==> src/rtl/alu_share_arbiter.sv <==
// alu_share_arbiter: round-robin sharing of one combinational 32-bit ALU between
// two issue slots, with a single registered result stage (result, tag, source slot)
// toward writeback/bypass. The ALU itself lives outside this block.
module alu_share_arbiter #(
    parameter int TAG_W = 4
) (
    input  logic             clk,
    input  logic             reset,
    input  logic             flush,
    input  logic             req0_valid,
    output logic             req0_ready,
    input  logic [31:0]      req0_a,
    input  logic [31:0]      req0_b,
    input  logic [2:0]       req0_cont,
    input  logic [TAG_W-1:0] req0_tag,
    input  logic             req1_valid,
    output logic             req1_ready,
    input  logic [31:0]      req1_a,
    input  logic [31:0]      req1_b,
    input  logic [2:0]       req1_cont,
    input  logic [TAG_W-1:0] req1_tag,
    output logic [31:0]      alu_a,
    output logic [31:0]      alu_b,
    output logic [2:0]       alu_cont,
    input  logic [31:0]      alu_result,
    output logic             out_valid,
    input  logic             out_ready,
    output logic [31:0]      out_result,
    output logic [TAG_W-1:0] out_tag,
    output logic             out_src
);

    // Result stage and round-robin pointer (ptr_q names the slot favoured on a tie).
    logic             out_valid_q, out_valid_d;
    logic [31:0]      out_result_q, out_result_d;
    logic [TAG_W-1:0] out_tag_q, out_tag_d;
    logic             out_src_q, out_src_d;
    logic             ptr_q, ptr_d;

    logic stage_free;
    logic can_grant;
    logic grant0;
    logic grant1;

    // The stage can take a new result when empty or being drained this cycle;
    // flush and reset suppress any grant.
    assign stage_free = !out_valid_q || out_ready;
    assign can_grant  = stage_free && !flush && !reset;

    // A lone valid slot always wins; on a tie the pointer decides.
    assign grant0 = can_grant && req0_valid && (!req1_valid || !ptr_q);
    assign grant1 = can_grant && req1_valid && (!req0_valid ||  ptr_q);

    assign req0_ready = grant0;
    assign req1_ready = grant1;

    // Steer the granted slot's operands to the shared ALU; idle ALU sees zeros.
    always_comb begin
        // NOTE: every output gets a default first so no path leaves it unassigned,
        // which would otherwise infer a latch.
        alu_a    = '0;
        alu_b    = '0;
        alu_cont = '0;
        if (grant0) begin
            alu_a    = req0_a;
            alu_b    = req0_b;
            alu_cont = req0_cont;
        end else if (grant1) begin
            alu_a    = req1_a;
            alu_b    = req1_b;
            alu_cont = req1_cont;
        end
    end

    // Next state of the result stage and pointer: flush drops, grant loads, consume empties.
    always_comb begin
        out_valid_d  = out_valid_q;
        out_result_d = out_result_q;
        out_tag_d    = out_tag_q;
        out_src_d    = out_src_q;
        ptr_d        = ptr_q;
        if (flush) begin
            out_valid_d = 1'b0;
        end else if (grant0 || grant1) begin
            out_valid_d  = 1'b1;
            out_result_d = alu_result;
            out_tag_d    = grant1 ? req1_tag : req0_tag;
            out_src_d    = grant1;
            ptr_d        = grant0;
        end else if (out_ready) begin
            out_valid_d = 1'b0;
        end
    end

    // State registers with asynchronous active-high reset.
    always_ff @(posedge clk or posedge reset) begin
        if (reset) begin
            out_valid_q  <= 1'b0;
            out_result_q <= '0;
            out_tag_q    <= '0;
            out_src_q    <= 1'b0;
            ptr_q        <= 1'b0;
        end else begin
            // NOTE: non-blocking assignments so every register samples the
            // pre-edge values, independent of statement order.
            out_valid_q  <= out_valid_d;
            out_result_q <= out_result_d;
            out_tag_q    <= out_tag_d;
            out_src_q    <= out_src_d;
            ptr_q        <= ptr_d;
        end
    end

    assign out_valid  = out_valid_q;
    assign out_result = out_result_q;
    assign out_tag    = out_tag_q;
    assign out_src    = out_src_q;

endmodule
==> config.mk <==
export PLATFORM = ihp-sg13g2
export DESIGN_NAME = alu_share_arbiter
export DESIGN_NICKNAME = d
export VERILOG_FILES = /design/src/rtl/alu_share_arbiter.sv
export SDC_FILE = /design/constraint.sdc
export NUM_CORES = 1
export LEC_CHECK = 0
export BUFFER_PORTS_ARGS = -buffer_cell sg13g2_buf_2
export CORE_MARGIN = 20
export CORE_UTILIZATION = 30
export CTS_BUF_LIST = sg13g2_buf_8 sg13g2_buf_16
export CTS_CLUSTER_DIAMETER = 100
export DETAILED_ROUTE_END_ITERATION = 12
export GPL_TIMING_DRIVEN = 0
export PLACE_DENSITY_LB_ADDON = 0.15
export SYNTH_ARGS = -nofsm -noshare
export SYNTH_HDL_FRONTEND = slang
export SYNTH_SLANG_ARGS = --single-unit
export TNS_END_PERCENT = 20
==> constraint.sdc <==
create_clock -name clk -period 3.3 [get_ports clk]
set_input_delay 0.495 -clock clk [delete_from_list [all_inputs] [get_ports clk]]
set_output_delay 0.495 -clock clk [all_outputs]
set_load 0.05 [all_outputs]
==> results of run 1 <==
-- critical path: cells and delay by family --
kind / cells / cell delay [ns]
buf+inv: 7 / 0.96
simple gates: 2 / 0.22
compound gates: 1 / 0.07
-- metal layers --
layer / vias to the layer above / GRT usage (%)
Metal5: - / 0
Metal4: 4 / 0
Metal3: 77 / 15.0
Metal2: 1716 / 23.2
Metal1: 1900 / -
-- flip-flops by register name (all words and copies together), names as in the netlist --
signal	cells
out_valid	1
out_result	32
ptr_q	1
out_src	1
out_tag	4
-- stage by stage --
stage,area [um2],util (%),std cells
after floorplan,5210,-,343
after global placement,7800,46.2,629
final,8320,49.2,680
after detailed placement,8100,47.9,670
after global routing,8320,49.2,680
after CTS,8320,49.2,680
-- cell families (layout without fill, tap and decap cells) --
group           after synthesis  after routing  share of synthesized area, %
compound gates               77             77                          15.6
simple gates                157            157                          25.6
mux                          32             32                          11.4
buf+inv                      38            375                          10.8
flops                        39             39                          36.7
-- area by class of cell --
class                   instances  share of cell area, %
flip-flops and latches         39                   23.0
clock buffers                   9                   2.55
inverters                       2                  0.131
multi-input cells             266                   32.9
clock inverters                 1                 0.0654
plain buffers                  36                   6.61
repair buffers                327                   34.8
-- power by group through the flow --
stage,combinational (mW),clock [mW],sequential [mW]
finish,0.629,0.320,0.776
CTS,0.634,0.326,0.778
floorplan,0.250,0,0.928
detailed placement,0.631,0,0.782
global route,0.666,0.341,0.785
global placement,0.607,0,0.780
-- layout by cell type, fill, tap and decap left out, drive strengths merged --
cell type	synthesis	routed
nand3b	4	4
inv	2	3
buf	36	372
and3	1	1
nor2	7	7
nand2b	3	3
dfrbpq	39	39
a21oi	72	72
a21o	1	1
nand3	67	67
and2	1	1
or3	1	1
nor4	1	1
nand2	70	70
nor3	1	1
o21ai	4	4
mux2	32	32
nor2b	1	1
-- how the worst max path moves through the flow --
stage | from | end | slack (ns) | depth (start not counted)
floorplan | req0_valid | alu_a[30] | 1.55 | 6
global placement | req0_valid | alu_a[19] | 1.46 | 8
detailed placement | out_ready | alu_a[15] | 1.04 | 10
CTS | out_ready | alu_a[15] | 1.03 | 10
global route | req0_valid | alu_a[15] | 0.96 | 11
finish | out_ready | alu_a[15] | 1.04 | 10
==> key figures, run 1 <==
CTS
  – Post-CTS setup-driven buffer insertion count: 0
  – Clock Tree Buf Depth: 2
  – TritonCTS Sinks: 39
  – Reg clk slew, reported paths: 0.03 ns
  – Maximum level of the CTS H-tree: 3
  – Worst-skew pair later-pin latency: ~0.17 ns
  – Hold buffers post-CTS: 0
  – Number of cells upsized or downsized after cts: 0
  – Clock buffer count from CTS: 9
  – Clock Tree Root: buf_8
  – Clock tree from TritonCTS: done

Hold path
  – Worst hold path depth: 2
  – Hold_sp: ptr_q
  – Type of the tightest min-delay check: flip-flop to flip-flop
  – Worst Hold End: ptr_q

Timing
  – Fin crit share: 68.4%
  – RSZ-0062 raised after global routing: false
  – Max-fanout violation count: 0
  – Final-report max-slew violation count: 0
  – Maximum clock rate: 0.443 GHz
  – Number of setup violations in the final report: 0
  – Slew headroom: a little under nine tenths
  – Final hold violation count: 0
  – TNS Setup: 0 ns
  – Minimum clock period: ~2.3 ns
  – Worst setup slack after layout: approximately 1.0 ns
  – Worst clock skew: roughly 0.0016 ns
  – Final worst hold slack: between 0.3 and 0.4 ns
  – Worst-margin pin slew: ~0.36 ns

Place
  – HPWL Detailed: about 18000 um
  – RePlAce Congestion: between 0.6 and 0.7
  – Post-place setup slack: just over 1 ns
  – Port buffer count: about 290

Detailed routing
  – DRC viols: 0
  – Mean number of vias per cell: 5.44
  – Iteration-0 DRC count of the detailed router: between 200 and 250
  – Mean routed wirelength per cell: roughly 31 um
  – Routed length on Metal4: roughly 370 um
  – Highest metal layer used by the detailed router: Metal5
  – Remaining antenna violation count after routing: 0
  – Drt pass-1 iters: 4
  – Routed via count: between 3k and 4k
  – Wire length after detailed routing: 21100 um
  – Metal3 WL post-DR: about 9600 um
  – Detailed-routing wirelength on Metal2: approximately 11000 um

Floorplanning
  – Placement Rows: 34
  – Die Footprint: around 0.029 mm2
  – Initial Util: between 30 and 40%
  – Die height: about 170 um
  – Die X: approximately 170 um
  – Count of inserted tapcells: 0
  – Core area: roughly 0.017 mm2
  – Top-level port count: 287

Global routing
  – GRT Residual Overflow: 0
  – Overall fraction of global-route tracks in use: approximately a tenth
  – Antenna violations before repair: 0
  – Via count of the first global-routing pass: 3948
  – Global-route wire length before repair: ~30000 um
  – Largest net degree at the start of global routing: 9

Pwr
  – Final Total Pwr: 1.72 mW
  – Share of total power consumed by net switching: between 30% and 40%
  – Sequential Power Share: between 40% and 50%
  – Internal Power: approximately 1.2 mW
  – Share of total power in the clock network: 18.5%
  – Switching power of the nets: 533 uW
  – Leakage dissipation: just under 600 nW
  – Pwr dens: 207 mW/mm2
  – Comb pwr share: approximately 36%
  – Worst supply voltage drop on vdd: ~4400 uV

Yosys
  – Syn_nets: between 500 and 600
  – Cell area after synthesis: between 0.005 and 0.006 mm2
  – Synth warnings: 1
  – Cell type with the largest total area after synthesis: dfrbpq_1
  – Sequential cell area fraction in the yosys report: a little under two fifths
  – Number of distinct standard cells referenced by the synthesized netlist: 24
  – Most frequent cells after synthesis: 70 x nand2_1, 67 x nand3_1, 52 x a21oi_1, 39 x dfrbpq_1, 25 x mux2_1
  – Mean Syn Cell Area: between 15 and 20 um2
  – Library cell with the highest instance count after synthesis: nand2_1
  – Most instantiated flip-flop cell in the synthesis netlist: dfrbpq_1
  – Post-synth top area share: about 37%
  – Synth area leaders: dfrbpq_1 37%, nand3_1 12%, nand2_1 9.8%, a21oi_1 9.1%, mux2_1 8.7%
  – Synthesized netlist cell count: between 300 and 400
  – Synthesized flop and latch total: 39

Worst setup path
  – Category of the most critical setup path: primary input to primary output
  – Slowest Stage Delay on Critical Path: around 0.23 ns
  – Crit-path cells: buf_2 > nor2b_2 > or3_2 > buf_4 > buf_8 > buf_1 > buf_8 > buf_1 > a21oi_2 > buf_2
  – Startpoint of the most critical register-to-register path: out_valid
  – Register-to-register setup slack: roughly 1.7 ns
  – Worst Setup Start Kind: primary input
  – CP endpoint kind: primary output
  – Depth of the worst register-to-register path: 7
  – Worst EP arrival: roughly 1.8 ns
  – CP max FO: 8
  – Capture instance of the worst register-to-register path: out_result[5]
  – Required time at the worst-slack endpoint: about 2.8 ns
  – CP max stage cell: buf_1

Final layout
  – Area of the multi-input gates: about 0.0027 mm2
  – Share of final-layout standard cells stronger than drive strength 1: a little over half
  – Combined flip-flop and latch cell area: 0.00191 mm2
  – Total of fill cells in the finished design: about 1.1k
  – Area growth from synthesis to final layout: 59.7%
  – Count of antenna diodes in the layout: 0
  – Layout Nets: between 800 and 900

Run
  – Number of maximum-capacitance violations: 0

Status
  – Outcome: finished, final reports clean
(Power assumes the default switching activity.)
==> run 2: changes to the inputs <==
--- a/config.mk
+++ b/config.mk
@@ -5,6 +5,7 @@
 export SDC_FILE = /design/constraint.sdc
 export NUM_CORES = 1
 export LEC_CHECK = 0
+export ABC_AREA = 1
 export BUFFER_PORTS_ARGS = -buffer_cell sg13g2_buf_2
 export CORE_MARGIN = 20
 export CORE_UTILIZATION = 30
==> constraint.sdc (replaced) <==
create_clock -name clk -period 2.2 [get_ports clk]
set_input_delay 0.33 -clock clk [delete_from_list [all_inputs] [get_ports clk]]
set_output_delay 0.33 -clock clk [all_outputs]
set_load 0.05 [all_outputs]
==> key figures, run 2 <==
Status
  – Outcome: finished, final reports clean

Detailed routing
  – Detailed-routing wirelength on Metal2: 9690 um
  – Mean number of vias per cell: a little under 5
  – Drt pass-1 iters: 4
  – Metal3 WL post-DR: 9620 um
  – Iteration-0 DRC count of the detailed router: 141
  – DRC viols: 0
  – Routed length on Metal4: ~410 um
  – Routed via count: approximately 3.5k
  – Remaining antenna violation count after routing: 0
  – Wire length after detailed routing: around 20000 um
  – Mean routed wirelength per cell: ~27 um

Yosys
  – Synthesized netlist cell count: a little over 400
  – Post-synth top area share: roughly 40%
  – Mean Syn Cell Area: 12.0 um2
  – Cell area after synthesis: just under 0.005 mm2
  – Most frequent cells after synthesis: 111 x inv_1, 101 x o21ai_1, 89 x nand2_1, 39 x dfrbpq_1, 23 x nand2_2
  – Syn_nets: approximately 590
  – Synth warnings: 1
  – Synth area leaders: dfrbpq_1 39%, o21ai_1 19%, nand2_1 13%, inv_1 12%, nand2_2 5.1%
  – Synthesized flop and latch total: 39
  – Most instantiated flip-flop cell in the synthesis netlist: dfrbpq_1
  – Sequential cell area fraction in the yosys report: roughly two fifths
  – Cell type with the largest total area after synthesis: dfrbpq_1
  – Library cell with the highest instance count after synthesis: inv_1
  – Number of distinct standard cells referenced by the synthesized netlist: 17

Timing
  – Max-fanout violation count: 0
  – Worst clock skew: about 0.0026 ns
  – Worst-margin pin slew: between 0.2 and 0.25 ns
  – Fin crit share: between 80% and 90%
  – Final-report max-slew violation count: 0
  – Final hold violation count: 0
  – Slew headroom: 90.3%
  – Number of setup violations in the final report: 0
  – Maximum clock rate: approximately 0.54 GHz
  – Minimum clock period: roughly 1.8 ns
  – RSZ-0062 raised after global routing: false
  – TNS Setup: 0 ns

Pwr
  – Leakage dissipation: 548 nW
  – Final Total Pwr: between 2 and 2.5 mW
  – Pwr dens: approximately 310 mW/mm2
  – Worst supply voltage drop on vdd: 3790 uV

Hold path
  – Worst hold path depth: 2
  – Type of the tightest min-delay check: flip-flop to flip-flop
  – Worst Hold End: out_tag[2]
  – Hold_sp: out_tag[2]

Global routing
  – Largest net degree at the start of global routing: 9
  – Overall fraction of global-route tracks in use: between 9 and 10%
  – Via count of the first global-routing pass: between 3k and 4k
  – Antenna violations before repair: 0
  – Global-route wire length before repair: roughly 28000 um
  – GRT Residual Overflow: 0

Floorplanning
  – Count of inserted tapcells: 0
  – Die Footprint: ~0.028 mm2
  – Core area: ~0.016 mm2
  – Top-level port count: about 290
  – Placement Rows: 33
  – Initial Util: 30.7%
  – Die height: around 170 um
  – Die X: 168 um

Worst setup path
  – Critical path launch point: flush
  – Slowest Stage Delay on Critical Path: 0.21 ns
  – Register-to-register setup slack: between 0.8 and 0.9 ns
  – Required time at the worst-slack endpoint: about 1.9 ns
  – CP endpoint kind: primary output
  – CP max stage cell: buf_1
  – CP max FO: 8
  – Depth of the worst register-to-register path: 9
  – Crit-path cells: buf_2 > nor2_2 > inv_1 > nor2_2 > nand2_2 > inv_8 > buf_8 > buf_1 > nand2_2 > o21ai_1 > buf_2
  – Capture instance of the worst register-to-register path: out_result[25]
  – Worst EP arrival: between 1.5 and 2 ns
  – Worst Setup Start Kind: primary input
  – Category of the most critical setup path: primary input to primary output
  – Startpoint of the most critical register-to-register path: ptr_q

Final layout
  – Area growth from synthesis to final layout: 62.0%
  – Total of fill cells in the finished design: 1008
  – Max reg flops: 32
  – Layout Nets: slightly above 900
  – Most common cell after layout, fill and taps aside: buf_2
  – Top library cells by usage in the layout, fill and taps aside: 293 x buf_2, 112 x inv_1, 101 x o21ai_1
  – Count of antenna diodes in the layout: 0
  – Share of final-layout standard cells stronger than drive strength 1: a little under half
  – Util after Layout: between 40% and 50%

CTS
  – Number of cells upsized or downsized after cts: 0
  – Clock buffer count from CTS: 9
  – Reg clk slew, reported paths: 0.03 ns
  – Hold buffers post-CTS: 0
  – Post-CTS setup-driven buffer insertion count: 0
  – Maximum level of the CTS H-tree: 3
  – Worst-skew pair later-pin latency: between 0.15 and 0.2 ns
  – TritonCTS Sinks: 39
  – Clock tree from TritonCTS: done
  – Clock Tree Buf Depth: 2
  – Clock Tree Root: buf_8

Run
  – Number of maximum-capacitance violations: 0

Place
  – HPWL Detailed: 17600 um
  – Port buffer count: approximately 290
  – RePlAce Congestion: ~0.69
[run 2: logic make-up after synthesis]
kind of cell	count (synthesis)	share of synthesized area, %
compound gates	105	19.8
buf+inv	134	19.6
simple gates	128	21.4
flops	39	39.2
[run 2: metrics by stage]
step	cells	cell area, um2	setup slack (ns)	hold WS, ns
2_1_floorplan	406	4880	0.679	0.316
3_3_place_gp	692	7470	0.578	0.282
3_5_place_dp	721	7680	0.345	0.288
4_1_cts	731	7900	0.340	0.298
5_1_grt	731	7900	0.250	0.311
6_report	731	7900	0.363	0.294
[run 2: cell type report]
| class | instances | area, um2 | area share [%] |
|---|---|---|---|
| Inverter | 112 | 622 | 7.88 |
| Clock inverter | 1 | 5.44 | 0.0689 |
| Multi-Input combinational cell | 233 | 2010 | 25.4 |
| Buffer | 22 | 334 | 4.23 |
| Sequential cell | 39 | 1910 | 24.2 |
| Timing Repair Buffer | 315 | 2810 | 35.5 |
| Clock buffer | 9 | 212 | 2.69 |
[run 2: worst max-delay path by stage]
stage / endpoint / slack [ns] / depth (start not counted)
after floorplan: alu_a[0] / 0.68 / 7
final: alu_a[26] / 0.36 / 11
after global placement: alu_a[22] / 0.58 / 9
after detailed placement: alu_a[24] / 0.35 / 11
after global routing: alu_b[11] / 0.25 / 11
after CTS: alu_a[24] / 0.34 / 11
[run 2: layer usage]
layer   up-vias  GRT usage, %  share of wire (%)
Metal1     1895             -                  -
Metal5        -             0              0.061
Metal4        5             0                2.1
Metal3       53          15.8                 49
Metal2     1573          21.8                 49
[run 2: power by group]
part           total (mW)  internal (mW)  switching (mW)
clock               0.487          0.301           0.185
sequential           1.17           1.13          0.0397
combinational       0.806          0.271           0.535
total                2.46           1.70           0.759
[run 2: worst max-delay path: cells and delay by family]
kind                   cells  cell delay (ns)
AOI/OAI and AO/OA          1             0.05
buffers and inverters      6             0.67
and+or+nand+nor            4             0.45
==> run 3: changes to the inputs <==
--- a/config.mk
+++ b/config.mk
@@ -5,7 +5,7 @@
 export SDC_FILE = /design/constraint.sdc
 export NUM_CORES = 1
 export LEC_CHECK = 0
-export ABC_AREA = 1
+export ABC_AREA = 0
 export BUFFER_PORTS_ARGS = -buffer_cell sg13g2_buf_2
 export CORE_MARGIN = 20
 export CORE_UTILIZATION = 30
==> constraint.sdc (replaced) <==
create_clock -name clk -period 1.73 [get_ports clk]
set_input_delay 0.2595 -clock clk [delete_from_list [all_inputs] [get_ports clk]]
set_output_delay 0.2595 -clock clk [all_outputs]
set_load 0.05 [all_outputs]
==> key figures, run 3 (same netlist as run 1, synthesis figures left out) <==
Status
  – Outcome: finished, final reports clean

Final layout
  – Count of antenna diodes in the layout: 0
  – Finished Layout Cells: 680
  – Util after Layout: approximately 50%
  – Area growth from synthesis to final layout: 61.0%
  – Layout Nets: 861
  – Most common cell after layout, fill and taps aside: buf_2
  – Total of fill cells in the finished design: about 1.0k
  – Max reg flops: 32
  – Area of the multi-input gates: around 0.0027 mm2
  – Share of final-layout standard cells stronger than drive strength 1: a little over half
  – Combined flip-flop and latch cell area: between 0.0015 and 0.002 mm2
  – Top library cells by usage in the layout, fill and taps aside: 308 x buf_2, 70 x nand2_1, 67 x nand3_1
  – Total non-filler cell area in the finished layout: 0.00839 mm2

Timing
  – Maximum clock rate: 0.614 GHz
  – Slew headroom: ~86%
  – Final worst hold slack: between 0.2 and 0.3 ns
  – Max-fanout violation count: 0
  – Worst-margin pin slew: between 0.3 and 0.4 ns
  – Number of setup violations in the final report: 0
  – RSZ-0062 raised after global routing: false
  – TNS Setup: 0 ns
  – Worst clock skew: about 0.0016 ns
  – Worst setup slack after layout: a little over 0.1 ns
  – Fin crit share: between 90% and 100%
  – Minimum clock period: 1.63 ns
  – Final-report max-slew violation count: 0
  – Final hold violation count: 0

Run
  – Number of maximum-capacitance violations: 0

Pwr
  – Pwr dens: approximately 390 mW/mm2
  – Worst supply voltage drop on vdd: roughly 8400 uV
  – Final Total Pwr: 3.30 mW
  – Leakage dissipation: ~600 nW

Floorplanning
  – Core area: between 0.015 and 0.02 mm2
  – Die Footprint: approximately 0.029 mm2
  – Die X: 172 um
  – Placement Rows: 34
  – Count of inserted tapcells: 0
  – Top-level port count: 287
  – Initial Util: roughly 31%
  – Die height: between 150 and 200 um

Worst setup path
  – Required time at the worst-slack endpoint: approximately 1.5 ns
  – Capture instance of the worst register-to-register path: out_result[5]
  – Register-to-register setup slack: about 0.16 ns
  – Startpoint of the most critical register-to-register path: out_valid
  – CP max FO: 8
  – Number of gates on the worst path with buffers counted: 9
  – CP endpoint kind: primary output
  – Category of the most critical setup path: flip-flop to primary output
  – Library cell appearing most often on the critical path: buf_2
  – Depth of the worst register-to-register path: 7
  – CP max stage cell: dfrbpq_1
  – Worst EP arrival: around 1.4 ns
  – Slowest Stage Delay on Critical Path: between 0.15 and 0.2 ns
  – Crit path buffers/inverters: 5
  – Largest delay contributor family on the critical path: buffers and inverters
  – Worst Setup Start Kind: flip-flop
  – Crit-path cells: nand2b_1 > nand2_1 > buf_4 > buf_2 > buf_2 > buf_2 > nand3_1 > a21oi_1 > buf_2

Global routing
  – Global-route wire length before repair: between 20000 and 30000 um
  – Via count of the first global-routing pass: about 3.9k
  – GRT Residual Overflow: 0
  – Largest net degree at the start of global routing: 9
  – Overall fraction of global-route tracks in use: around a tenth
  – Antenna violations before repair: 0

CTS
  – Maximum level of the CTS H-tree: 3
  – Clock Tree Root: buf_8
  – Post-CTS setup-driven buffer insertion count: 0
  – Clock buffer count from CTS: 9
  – Reg clk slew, reported paths: ~0.030 ns
  – Clock Tree Buf Depth: 2
  – Hold buffers post-CTS: 0
  – TritonCTS Sinks: 39
  – Clock tree from TritonCTS: done
  – Worst-skew pair later-pin latency: ~0.17 ns

Place
  – Area after detailed placement: a little over 0.008 mm2
  – Port buffer count: about 290
  – HPWL Detailed: 18400 um
  – RePlAce Congestion: about 0.65
  – Number of cells after detailed placement: 670
  – Post-place setup slack: -0.0619 ns

Hold path
  – Worst Hold End: out_result[24]
  – Worst hold path depth: 2
  – Type of the tightest min-delay check: primary input to flip-flop
  – Hold_sp: alu_result[24]

Detailed routing
  – Routed length on Metal4: about 650 um
  – Metal3 WL post-DR: between 9000 and 10000 um
  – Mean routed wirelength per cell: 31.0 um
  – Wire length after detailed routing: between 20000 and 25000 um
  – Highest metal layer used by the detailed router: Metal4
  – Detailed-routing wirelength on Metal2: around 11000 um
  – Remaining antenna violation count after routing: 0
  – Mean number of vias per cell: between 5 and 6
  – Drt pass-1 iters: 4
  – Routed via count: 3711
  – DRC viols: 0
  – Iteration-0 DRC count of the detailed router: 193
-- run 3: where the power goes --
| group | switching, mW | internal (mW) |
|---|---|---|
| registers | 0.0517 | 1.43 |
| clock network | 0.226 | 0.383 |
| logic | 0.740 | 0.470 |
| total | 1.02 | 2.28 |
-- run 3: cell type report --
class / count / area share [%]
repair buffers: 327 / 35.3
multi-input cells: 266 / 32.6
flip-flops and latches: 39 / 22.8
plain buffers: 36 / 6.56
clock buffers: 9 / 2.53
inverters: 2 / 0.130
clock inverters: 1 / 0.0649
-- run 3: metal layers --
layer / vias up / GRT usage, %
Metal5: - / 0
Metal4: 0 / 0
Metal2: 1720 / 23.2
Metal3: 89 / 15.0
Metal1: 1902 / -
-- run 3: repair_timing --
action,CTS,global route
endpoints found under the setup margin,51,49
gates resized for setup,8,14
pin swaps,0,0
-- run 3: worst max path at each step --
stage / startpoint / end / slack, ns
after global routing: ptr_q / alu_b[5] / 0.004
after detailed placement: out_ready / alu_a[15] / -0.06
after floorplan: out_valid / alu_a[0] / 0.35
final: ptr_q / alu_b[1] / 0.10
after global placement: reset / out_result[8] / 0.22
after CTS: ptr_q / alu_a[23] / 0.005
